--- config.mk ---
export PLATFORM = ihp-sg13g2
export DESIGN_NAME = fde_core_param
export DESIGN_NICKNAME = d
export VERILOG_FILES = /design/src/rtl/fde_core_param.sv
export SDC_FILE = /design/constraint.sdc
export NUM_CORES = 1
export LEC_CHECK = 0
export ABC_AREA = 1
export BUFFER_PORTS_ARGS = -buffer_cell sg13g2_buf_4
export CORE_ASPECT_RATIO = 1.4
export CORE_MARGIN = 25
export CORE_UTILIZATION = 30
export DETAILED_ROUTE_END_ITERATION = 8
export PLACE_DENSITY = 0.55
export SLEW_MARGIN = 10
export SYNTH_ARGS = -nofsm -noshare
export SYNTH_HDL_FRONTEND = slang
export SYNTH_SLANG_ARGS = --single-unit
--- constraint.sdc ---
create_clock -name i_clk -period 1.65 [get_ports i_clk]
set_input_delay 0.33 -clock i_clk [delete_from_list [all_inputs] [get_ports i_clk]]
set_output_delay 0.33 -clock i_clk [all_outputs]
set_load 0.01 [all_outputs]
--- src/rtl/fde_core_param.sv ---
`default_nettype none
// ============================================================================
// Module  : fde_core_param
// Brief   : Multi-cycle fetch/decode/execute core with register file, flags,
//           fetch handshake with wait states, branches and write-back port.
// Revision: 1.0 - initial release
// ============================================================================
module fde_core_param #(
  parameter int  DATA_W = 8,
  parameter int  PC_W   = 12,
  parameter int  REG_AW = 4,
  localparam int INST_W = 4 + 3 * REG_AW
) (
  input  logic              i_clk,
  input  logic              i_reset,
  input  logic              i_run,
  output logic              o_imem_req,
  output logic [PC_W-1:0]   o_imem_addr,
  input  logic              i_imem_valid,
  input  logic [INST_W-1:0] i_imem_data,
  output logic [PC_W-1:0]   o_pc,
  output logic [2:0]        o_state,
  output logic              o_halted,
  output logic              o_wb_en,
  output logic [REG_AW-1:0] o_wb_addr,
  output logic [DATA_W-1:0] o_wb_data,
  output logic              o_flag_z,
  output logic              o_flag_c
);

  localparam int NREG = 1 << REG_AW;

  localparam logic [2:0] S_IDLE   = 3'd0;
  localparam logic [2:0] S_FETCH  = 3'd1;
  localparam logic [2:0] S_DECODE = 3'd2;
  localparam logic [2:0] S_EXEC   = 3'd3;
  localparam logic [2:0] S_WB     = 3'd4;
  localparam logic [2:0] S_HALT   = 3'd5;

  localparam logic [3:0] OP_NOP  = 4'h0;
  localparam logic [3:0] OP_ADD  = 4'h1;
  localparam logic [3:0] OP_SUB  = 4'h2;
  localparam logic [3:0] OP_AND  = 4'h3;
  localparam logic [3:0] OP_OR   = 4'h4;
  localparam logic [3:0] OP_XOR  = 4'h5;
  localparam logic [3:0] OP_NOT  = 4'h6;
  localparam logic [3:0] OP_SHL  = 4'h7;
  localparam logic [3:0] OP_SHR  = 4'h8;
  localparam logic [3:0] OP_LDI  = 4'h9;
  localparam logic [3:0] OP_MOV  = 4'hA;
  localparam logic [3:0] OP_JMP  = 4'hB;
  localparam logic [3:0] OP_BZ   = 4'hC;
  localparam logic [3:0] OP_CMP  = 4'hD;
  localparam logic [3:0] OP_HALT = 4'hF;

  logic [2:0]        r_state;
  logic [PC_W-1:0]   r_pc;
  logic [PC_W-1:0]   r_next_pc;
  logic [INST_W-1:0] r_inst;
  logic [DATA_W-1:0] r_regs [NREG];
  logic [DATA_W-1:0] r_a;
  logic [DATA_W-1:0] r_b;
  logic              r_z;
  logic              r_c;
  logic              r_wb_en;
  logic [REG_AW-1:0] r_wb_addr;
  logic [DATA_W-1:0] r_wb_data;

  logic [3:0]        w_op;
  logic [REG_AW-1:0] w_rd;
  logic [REG_AW-1:0] w_rs1;
  logic [REG_AW-1:0] w_rs2;
  logic [DATA_W-1:0] w_imm;
  logic [PC_W-1:0]   w_target;
  logic [PC_W-1:0]   w_pc_inc;
  logic [DATA_W:0]   w_sum;
  logic [DATA_W:0]   w_diff;
  logic [DATA_W-1:0] w_result;
  logic              w_c;
  logic              w_z;
  logic              w_flag_upd;
  logic              w_write;
  logic [PC_W-1:0]   w_next_pc;

  assign w_op     = r_inst[INST_W-1 -: 4];
  assign w_rd     = r_inst[3*REG_AW-1 -: REG_AW];
  assign w_rs1    = r_inst[2*REG_AW-1 -: REG_AW];
  assign w_rs2    = r_inst[REG_AW-1:0];
  // Immediate and jump target are raw instruction fields resized to the datapath / pc.
  assign w_imm    = DATA_W'(r_inst[2*REG_AW-1:0]);
  assign w_target = PC_W'(r_inst[3*REG_AW-1:0]);
  assign w_pc_inc = r_pc + PC_W'(1);
  assign w_sum    = {1'b0, r_a} + {1'b0, r_b};
  assign w_diff   = {1'b0, r_a} - {1'b0, r_b};
  assign w_z      = (w_result == '0);

  always_comb begin
    w_result   = '0;
    w_c        = r_c;
    w_flag_upd = 1'b0;
    w_write    = 1'b0;
    w_next_pc  = w_pc_inc;
    case (w_op)
      OP_ADD: begin w_result = w_sum[DATA_W-1:0];  w_c = w_sum[DATA_W];  w_flag_upd = 1'b1; w_write = 1'b1; end
      OP_SUB: begin w_result = w_diff[DATA_W-1:0]; w_c = w_diff[DATA_W]; w_flag_upd = 1'b1; w_write = 1'b1; end
      OP_AND: begin w_result = r_a & r_b; w_c = 1'b0; w_flag_upd = 1'b1; w_write = 1'b1; end
      OP_OR:  begin w_result = r_a | r_b; w_c = 1'b0; w_flag_upd = 1'b1; w_write = 1'b1; end
      OP_XOR: begin w_result = r_a ^ r_b; w_c = 1'b0; w_flag_upd = 1'b1; w_write = 1'b1; end
      OP_NOT: begin w_result = ~r_a;      w_c = 1'b0; w_flag_upd = 1'b1; w_write = 1'b1; end
      OP_SHL: begin w_result = {r_a[DATA_W-2:0], 1'b0}; w_c = r_a[DATA_W-1]; w_flag_upd = 1'b1; w_write = 1'b1; end
      OP_SHR: begin w_result = {1'b0, r_a[DATA_W-1:1]}; w_c = r_a[0];        w_flag_upd = 1'b1; w_write = 1'b1; end
      OP_LDI: begin w_result = w_imm; w_write = 1'b1; end
      OP_MOV: begin w_result = r_a;   w_write = 1'b1; end
      OP_JMP: w_next_pc = w_target;
      OP_BZ:  if (r_z) w_next_pc = w_target;
      // Compare keeps the difference only long enough to derive the flags.
      OP_CMP: begin w_result = w_diff[DATA_W-1:0]; w_c = w_diff[DATA_W]; w_flag_upd = 1'b1; end
      default: ;
    endcase
  end

  always_ff @(posedge i_clk or negedge i_reset) begin
    if (!i_reset) begin
      r_state   <= S_IDLE;
      r_pc      <= '0;
      r_next_pc <= '0;
      r_inst    <= '0;
      r_a       <= '0;
      r_b       <= '0;
      r_z       <= 1'b0;
      r_c       <= 1'b0;
      r_wb_en   <= 1'b0;
      r_wb_addr <= '0;
      r_wb_data <= '0;
      for (int i = 0; i < NREG; i++) r_regs[i] <= '0;
    end else begin
      case (r_state)
        S_IDLE: if (i_run) r_state <= S_FETCH;
        S_FETCH: begin
          if (i_imem_valid) begin
            r_inst  <= i_imem_data;
            r_state <= S_DECODE;
          end
        end
        S_DECODE: begin
          r_a     <= r_regs[w_rs1];
          r_b     <= r_regs[w_rs2];
          r_state <= S_EXEC;
        end
        S_EXEC: begin
          if (w_flag_upd) begin
            r_z <= w_z;
            r_c <= w_c;
          end
          r_next_pc <= w_next_pc;
          r_wb_en   <= w_write;
          // Observation port keeps its last value across non-writing instructions.
          if (w_write) begin
            r_wb_addr <= w_rd;
            r_wb_data <= w_result;
          end
          r_state <= (w_op == OP_HALT) ? S_HALT : S_WB;
        end
        S_WB: begin
          if (r_wb_en) r_regs[r_wb_addr] <= r_wb_data;
          r_wb_en <= 1'b0;
          r_pc    <= r_next_pc;
          r_state <= i_run ? S_FETCH : S_IDLE;
        end
        S_HALT: r_state <= S_HALT;
        default: r_state <= S_IDLE;
      endcase
    end
  end

  assign o_imem_req  = (r_state == S_FETCH);
  assign o_imem_addr = r_pc;
  assign o_pc        = r_pc;
  assign o_state     = r_state;
  assign o_halted    = (r_state == S_HALT);
  assign o_wb_en     = r_wb_en;
  assign o_wb_addr   = r_wb_addr;
  assign o_wb_data   = r_wb_data;
  assign o_flag_z    = r_z;
  assign o_flag_c    = r_c;

endmodule
`default_nettype wire

==> results of run 1 <==
## synthesized netlist by cell type
library cell | instances | share of area (%)
o21ai_1 | 327 | 14
nand2_1 | 245 | 8.5
dfrbpq_1 | 202 | 47
a21oi_1 | 182 | 7.9
inv_1 | 155 | 4.0
nand3_1 | 108 | 4.7
buf_1 | 93 | 3.2
nor2_1 | 57 | 2.0
a22oi_1 | 25 | 1.3
nand2_2 | 18 | 0.94
buf_2 | 12 | 0.52
nand2b_1 | 9 | 0.39
nor3_1 | 9 | 0.39
xnor2_1 | 7 | 0.49
nand3b_1 | 6 | 0.37
buf_8 | 5 | 0.57
inv_2 | 5 | 0.17
nor2_2 | 5 | 0.26
nor4_2 | 5 | 0.52
buf_4 | 4 | 0.28
nand4_1 | 4 | 0.21
nor2b_2 | 4 | 0.24
xor2_1 | 4 | 0.28
a21o_1 | 3 | 0.18
nor2b_1 | 3 | 0.13
a21oi_2 | 2 | 0.14
nor3_2 | 2 | 0.16
a221oi_1 | 1 | 0.070
and2_1 | 1 | 0.043
and4_1 | 1 | 0.070
buf_16 | 1 | 0.22
## routing by layer
| metal | wire, um | track usage (%) |
|---|---|---|
| Metal2 | 29700 | 19.0 |
| Metal3 | 20700 | 9.68 |
| Metal4 | 2960 | 0.309 |
| Metal5 | 43 | 0 |
## area by class of cell
type                    instances  area (um2)  area share [%]
clock buffers                  34        1540            6.34
inverters                     160         887            3.65
multi-input cells            1028        9100            37.4
flip-flops and latches        202        9900            40.7
repair buffers                306        2910            12.0
## final timing paths
check | start | to | slack [ps] | cells after the start
max | r_inst[13]$_DFFE_PN0P_ | o_flag_z$_DFFE_PN0P_ | 70 | 13
min reg2reg | r_regs[12]$_DFFE_PN0P_ | r_regs[12]$_DFFE_PN0P_ | 290 | 2
max reg2reg | r_inst[13]$_DFFE_PN0P_ | o_flag_z$_DFFE_PN0P_ | 70 | 13
max in group asynchronous | i_reset | o_imem_addr[0]$_DFFE_PN0P_ | 800 | 3
min | i_imem_data[8] | r_inst[8]$_DFFE_PN0P_ | 260 | 3
min in group asynchronous | i_reset | r_regs[28]$_DFFE_PN0P_ | 400 | 2
## kinds of logic (layout without fill, tap and decap cells)
| logic type | Yosys count | count (layout) | share of synthesized area [%] |
|---|---|---|---|
| AND/OR/NAND/NOR | 477 | 477 | 18.9 |
| XOR/XNOR | 11 | 11 | 0.765 |
| buffers and inverters | 275 | 500 | 9.04 |
| flip-flops | 202 | 202 | 47.4 |
| AO/OA/AOI/OAI | 540 | 540 | 23.8 |
## through the flow
stage	hold WS, ps	setup slack (ps)	TNS [ps]
2_1_floorplan	268	264	0
3_3_place_gp	278	85.6	0
3_5_place_dp	281	66.4	0
4_1_cts	205	54.8	0
5_1_grt	200	-11.9	-11.9
6_report	257	65.7	0
## state kept, by name, indices dropped and copies added, names as in the netlist, 4 cells and up
signal,count
o_wb_addr,4
r_next_pc,12
r_inst,16
o_imem_addr,12
r_b,8
r_a,8
r_regs,128
o_wb_data,8
## worst max-delay path, stage by stage (launching register included)
cell,delay [ps]
dfrbpq_1,210
nand2_1,130
nor2b_1,170
a22oi_1,120
nand4_1,140
nor2_1,110
nand3_1,120
nor2_1,90
nand2_1,60
nor2_1,60
nand2b_1,90
nor2_2,80
nand2_2,60
nand2_2,30
## power by group through the flow
stage	Sequential [uW]	Combinational, uW	Clock (uW)
3_5_place_dp	6620	119	0
6_report	6560	117	4500
4_1_cts	6560	119	4530
5_1_grt	6560	129	4720
2_1_floorplan	6620	0.904	0
3_3_place_gp	6620	118	0
## repair_timing
item | CTS | global route
hold endpoints to repair | 0 | 0
setup buffers | 0 | 13
setup endpoints to repair | 0 | 3
gates resized for setup | 0 | 13
==> out/metrics.cfg, run 1 <==
[clocking]
cts_tree=done
cts-root-buf=buf_16
cts-hold-fix-buffers=0
htree_levels=2
cts.sink_count=202
cts_max_path_buffers=3
cts_buffers=31
path_clk_slew_ps=20
insertion_delay_ps=260

[timing]
fin_skew_ps=7.06
hold_violations=0
fin_crit_ps=1580
setup_viol=0
maxSlewViolCount=0
finalCritPeriodShare_pct=96.0
drv_fanout=0
max_slew_margin_pct=86.0
tightestPinTransition_ps=352
fmax_ghz=0.631

[drt]
wl_mm=53.4
dr.first_iter.drc_count=807
route.vias.total=11534
wl_per_cell_um=30.9
vias_per_cell=6.67
dr.pass1.iters=5
drcViolationCount=0
drtAntennaViolNets=0

[cells_and_area]
diodes=0
postLayoutCoreUtil_pct=35.3
final_area_um2=24300
nNetsFinal=1749
final_cells=1730
final_layout_size_suffix_gt1_share_pct=11.3
layout_common_cells=o21ai_1, nand2_1, dfrbpq_1
n_fill_cell=4530
area_growth_pct=16.7
final_common_cell=o21ai_1

[placed_design]
placedCellCount=1683
io_buffers=63
placed_cell_area_um2=22700
place.gp.congestion=0.501
dpl.hpwl_mm=42.7

[setup_path]
endpoint_kind=register
crit_type=register to register
startpoint_type=register
crit_path_max_fanout=7
crit_arrival_ps=1720
worstPathRequired_ps=1790

[die]
n_tap_cell=0
die-area_um2=98800
start_util_pct=30.3
die_w_um=273
die_h_um=362
fp-row-count=82
io_pins=64
coreArea_um2=68900

[yosys]
syn_avg_cell_area_um2=13.9
ys_ff_latch=202
seq_area_frac_synth_pct=47.4
yosysWarnings=1
syn_area_um2=20900
netlist_instances=1505
synth_cell_types=31
syn-num-nets=1525

[power_and_ir_drop]
ir_worst_vdd_mv=29.4
pwr_density_cell_nw_per_um2=459
switching_share_pct=14.1
clockPowerShare_pct=40.3
power.switching_uw=1580
power.share.combinational_pct=1.0
p_leak_uw=2.90
p_int_uw=9600
totalPowerFinal_uw=11200
pwr-share-seq_pct=58.7

[flow_run]
maxCapViolations=0

[outcome]
status=finished, final reports clean

[global_routing]
grt_max_degree=9
grt_pass1_vias=11098
grt-ovfl-total=0
antenna_found_initial=0
grt_usage_pct=7.03
grt_pass1_wl_mm=80.5

[min_path]
hp-class=input pin to register

No activity file was read; power rests on OpenSTA's default activity.
==> inputs of run 2 (changes only) <==
- ABC_AREA: 1 -> unset
==> out/metrics.cfg, run 2 <==
[outcome]
status=complete, but fails checks
violations=negative setup slack

[global_routing]
antenna_found_initial=0
grt_usage_pct=6.15
grt-ovfl-total=0
grt_max_degree=9
grt_pass1_wl_mm=70.2
grt_pass1_vias=8945

[setup_path]
rrSetupSlack_ps=-30
r2r_start=r_b[0]$_DFFE_PN0P_
endpoint_kind=register
crit_end=o_flag_z$_DFFE_PN0P_
startpoint=r_b[0]$_DFFE_PN0P_
r2r_end=o_flag_z$_DFFE_PN0P_
crit_arrival_ps=1810
startpoint_type=register
r2r_cells=10
worstPathRequired_ps=1770
crit_path_max_fanout=3
crit_type=register to register

[die]
n_tap_cell=0
coreArea_um2=69200
die_h_um=363
die_w_um=274
fp-row-count=82
start_util_pct=30.4
io_pins=64
die-area_um2=99500

[drt]
metal4_length_mm=1.28
wl_per_cell_um=38.2
wl_mm=47.4
dr.first_iter.drc_count=602
route.vias.total=8640
dr.pass1.iters=4
drtAntennaViolNets=0
wl_metal2_mm=26.3
drcViolationCount=0
vias_per_cell=6.97
metal3WireLength_mm=19.8

[yosys]
syn_avg_cell_area_um2=21.0
synthFlopType=dfrbpq_1
synth_area_leaders=dfrbpq_1, mux2_1, mux4_1
yosysWarnings=1
yosys.area.top_type_share_pct=47.0
syn_area_um2=21100
seq_area_frac_synth_pct=47.0
netlist_top_cells_count=dfrbpq_1, mux2_1, buf_1
netlist_instances=1004
synth_cell_types=39
yosys.area.top_type=dfrbpq_1
ys_ff_latch=202
yosysMostFrequentCell=dfrbpq_1
syn-num-nets=1024

[clocking]
cts_max_path_buffers=3
cts.sink_count=202
cts_tree=done
cts_buffers=31
insertion_delay_ps=250
cts-root-buf=buf_16
path_clk_slew_ps=30
htree_levels=2

[placed_design]
dpl.hpwl_mm=36.2
place_ws_ps=-151
placedCellCount=1184
io_buffers=63
place.gp.congestion=0.495

[cells_and_area]
final_cells=1240
n_fill_cell=4274
final_common_cell=dfrbpq_1
diodes=0
multi_input_area_um2=10100
largest_register_ffs=128
final_layout_size_suffix_gt1_share_pct=17.5
largestRegisters=r_regs x128, r_inst x16
nNetsFinal=1259
seq_area_um2=9910
area_growth_pct=18.6
largest-register=r_regs
layout_common_cells=dfrbpq_1, buf_1, mux2_1
postLayoutCoreUtil_pct=36.1

[power_and_ir_drop]
switching_share_pct=26.4
ir_worst_vdd_mv=28.2
pwr_density_cell_nw_per_um2=868
power.switching_uw=5720
p_int_uw=15900
p_leak_uw=2.93
pwr-share-seq_pct=42.4
clockPowerShare_pct=20.8
totalPowerFinal_uw=21700
power.share.combinational_pct=36.9

[timing]
rsz0062_at_grt=true
drv_fanout=0
hold_violations=0
setup_viol=2
fmax_ghz=0.594
whs_ps=232
max_slew_margin_pct=82.4
maxSlewViolCount=0
fin_crit_ps=1680
finalCritPeriodShare_pct=102
fin_skew_ps=8.31
tightestPinTransition_ps=442
worst_slack_ps=-34.7

[min_path]
hp-class=input pin to register

[flow_run]
maxCapViolations=0

## run 2: cell count changes after synthesis, sizes merged, moves of 80 or more
cell   change
o21ai    -248
nand2    -176
nand3     -91
mux2     +170
a21oi    -150
mux4      +80
inv      -140
## run 2: metal layers
| layer | part of all wire (%) | GRT usage (%) |
|---|---|---|
| Metal4 | 2.7 | 0.167 |
| Metal5 | 0.040 | 0 |
| Metal3 | 42 | 9.15 |
| Metal2 | 55 | 16.0 |
## run 2: per-stage QoR
stage                     instance area, um2  setup TNS (ps)
after floorplan                        21100               0
after global placement                 23000            -160
after detailed placement               23000            -229
after CTS                              24800               0
after global routing                   25000            -249
final                                  25000           -43.4
## run 2: worst min path at each step
stage / startpoint / to / slack, ps / cells after the start
after floorplan: r_next_pc[8]$_DFFE_PN0P_ / r_next_pc[8]$_DFFE_PN0P_ / 260 / 2
after global placement: r_next_pc[5]$_DFFE_PN0P_ / r_next_pc[5]$_DFFE_PN0P_ / 270 / 2
after detailed placement: r_next_pc[6]$_DFFE_PN0P_ / r_next_pc[6]$_DFFE_PN0P_ / 280 / 2
after CTS: i_imem_data[14] / r_inst[14]$_DFFE_PN0P_ / 190 / 3
after global routing: i_imem_data[14] / r_inst[14]$_DFFE_PN0P_ / 190 / 3
final: i_imem_data[14] / r_inst[14]$_DFFE_PN0P_ / 230 / 3
## run 2: power by group through the flow
stage	Sequential, uW	Clock (uW)	Combinational, uW
2_1_floorplan	8750	0	5620
5_1_grt	9340	4700	8530
3_5_place_dp	9250	0	7790
6_report	9180	4500	7990
4_1_cts	9210	4520	7920
3_3_place_gp	9220	0	7790
## run 2: repair_timing
| item | CTS | global route |
|---|---|---|
| setup endpoints to repair | 3 | 15 |
| setup buffers | 15 | 8 |
| hold buffers | 0 | 0 |
| gates resized for setup | 29 | 13 |
| pin swaps | 15 | 20 |
## run 2: critical path, stage by stage, from the launching register on
cell,delay (ps)
dfrbpq_2,190
nor2b_2,90
buf_1,80
nor3_2,190
nor3_2,120
a21o_1,130
mux2_1,140
nor4_2,120
and4_1,220
nand4_1,170
o21ai_1,110
## run 2: final cells by class
cell class / count / share of cell area, %
clock buffer: 34 / 6.18
sequential: 202 / 39.7
inverter: 20 / 0.523
multi-input combinational: 665 / 40.5
timing repair buffer: 319 / 13.1
## run 2: kinds of logic after synthesis
| family | share of synthesized area [%] |
|---|---|
| compound gates | 6.77 |
| xor+xnor | 1.38 |
| simple gates | 10.2 |
| buf+inv | 5.45 |
| flops | 47.0 |
| mux | 29.1 |
==> inputs of run 3 (changes only) <==
- CTS_BUF_LIST: unset -> sg13g2_buf_4 sg13g2_buf_8
==> out/metrics.cfg, run 3 (same netlist as run 2, synthesis figures left out) <==
[cells_and_area]
diodes=0
final_common_cell=dfrbpq_1
nNetsFinal=1256
postLayoutCoreUtil_pct=34.9
final_area_um2=24200
largestRegisters=r_regs x128, r_inst x16
layout_common_cells=dfrbpq_1, buf_1, mux2_1
largest-register=r_regs
area_growth_pct=14.9
final_layout_size_suffix_gt1_share_pct=17.6
final_cells=1238
largest_register_ffs=128

[setup_path]
crit_chain=buf_2 -> and3_1 -> nor2b_2 -> nor4_2 -> or3_1 -> nor4_2 -> nor4_2 -> a221oi_1 -> nand4_1 -> o21ai_1
worstPathRequired_ps=1800
crit_type=register to register
startpoint=r_a[0]$_DFFE_PN0P_
startpoint_type=register
path_common_cell=nor4_2
endpoint_kind=register
cp_slowest_cell=dfrbpq_2
crit_arrival_ps=1860
slowest_delay_ps=210
r2r_start=r_a[0]$_DFFE_PN0P_
crit_path_max_fanout=3

[placed_design]
placedCellCount=1184
dpl.hpwl_mm=36.2
place.gp.congestion=0.495
placed_cell_area_um2=23000
io_buffers=63

[drt]
wl_per_cell_um=38.3
vias_per_cell=6.99
dr.pass1.iters=5
dr.first_iter.drc_count=582
drcViolationCount=0
route.vias.total=8648
wl_mm=47.4
drtAntennaViolNets=0

[timing]
hold_violations=0
setup_viol=1
whs_ps=208
max_slew_margin_pct=83.6
fmax_ghz=0.584
rsz0062_at_grt=true
drv_fanout=0
fin_crit_ps=1710
tightestPinTransition_ps=410
maxSlewViolCount=0
finalCritPeriodShare_pct=104
worst_slack_ps=-60.9
fin_skew_ps=13.0

[min_path]
hp-start=i_imem_data[14]
hp-class=input pin to register

[clocking]
path_clk_slew_ps=40
cts.sink_count=202
cts_tree=done
cts_max_path_buffers=3
htree_levels=2
insertion_delay_ps=280
cts_buffers=31
cts-root-buf=buf_8
cts-hold-fix-buffers=0

[global_routing]
grt-ovfl-total=0
busiest_layer=Metal2
use_metal2_pct=16.0
grt_use_metal3_pct=9.19
grt_usage_pct=6.16
grt_use_metal4_pct=0.167
grt_pass1_vias=8929
grt_max_degree=9
antenna_found_initial=0
grt_pass1_wl_mm=70.3

[outcome]
violations=negative setup slack
status=complete, but fails checks

[die]
coreArea_um2=69200
fp-row-count=82
die_w_um=274
die_h_um=363
io_pins=64
n_tap_cell=0
die-area_um2=99500
start_util_pct=30.4

[power_and_ir_drop]
power.share.combinational_pct=40.0
pwr-share-seq_pct=46.1
power.switching_uw=5450
switching_share_pct=27.4
clockPowerShare_pct=13.8
ir_worst_vdd_mv=20.2
p_int_uw=14400
p_leak_uw=2.95
pwr_density_cell_nw_per_um2=821
totalPowerFinal_uw=19900

[flow_run]
maxCapViolations=0

[run 3: cell types whose count changed in the layout (fill, tap and decap cells not counted), sizes merged]
cell  previous run  this run
buf            353       349
inv             20        22
[run 3: repair_timing]
action | 4_1_cts | 5_1_grt
endpoints found under the setup margin | 3 | 15
gates resized for setup | 15 | 25
setup buffers | 8 | 12
endpoints found under the hold margin | 0 | 0
pin swaps | 12 | 19
[run 3: per-stage QoR]
stage	worst slack, ps	setup TNS (ps)
2_1_floorplan	85.8	0
3_3_place_gp	-154	-160
3_5_place_dp	-151	-229
4_1_cts	-21.7	-21.7
5_1_grt	-108	-168
6_report	-60.9	-60.9
[run 3: worst paths after layout]
check | to | slack [ps] | depth (start not counted)
max | o_flag_z$_DFFE_PN0P_ | -60 | 10
min | r_inst[14]$_DFFE_PN0P_ | 210 | 3
max reg2reg | o_flag_z$_DFFE_PN0P_ | -60 | 10
min reg2reg | r_next_pc[6]$_DFFE_PN0P_ | 280 | 2
max in group asynchronous | r_inst[3]$_DFFE_PN0P_ | 850 | 4
min in group asynchronous | r_regs[87]$_DFFE_PN0P_ | 370 | 2
[run 3: area by class of cell]
| type | instances | area, um2 |
|---|---|---|
| fillers | 4327 | 45000 |
| clock inverters | 2 | 18.1 |
| flip-flops and latches | 202 | 9910 |
| clock buffers | 33 | 778 |
| multi-input cells | 665 | 10100 |
| repair buffers | 316 | 3230 |
| inverters | 20 | 131 |
[run 3: power by group through the flow]
stage | combinational, uW | clock, uW | sequential [uW]
floorplan | 5620 | 0 | 8750
global placement | 7790 | 0 | 9220
detailed placement | 7790 | 0 | 9250
CTS | 7880 | 2770 | 9190
global route | 8520 | 2960 | 9320
finish | 7950 | 2740 | 9160
[run 3: worst max-delay path: cells and delay by family (launching register included)]
kind	cells	cell delay (ps)
buf+inv	1	90
flops	1	210
simple gates	7	980
compound gates	2	310
[run 3: routing by layer]
metal,wire (um),part of all wire (%)
Metal5,19,0.040
Metal4,1650,3.5
Metal3,19900,42
Metal2,25800,55
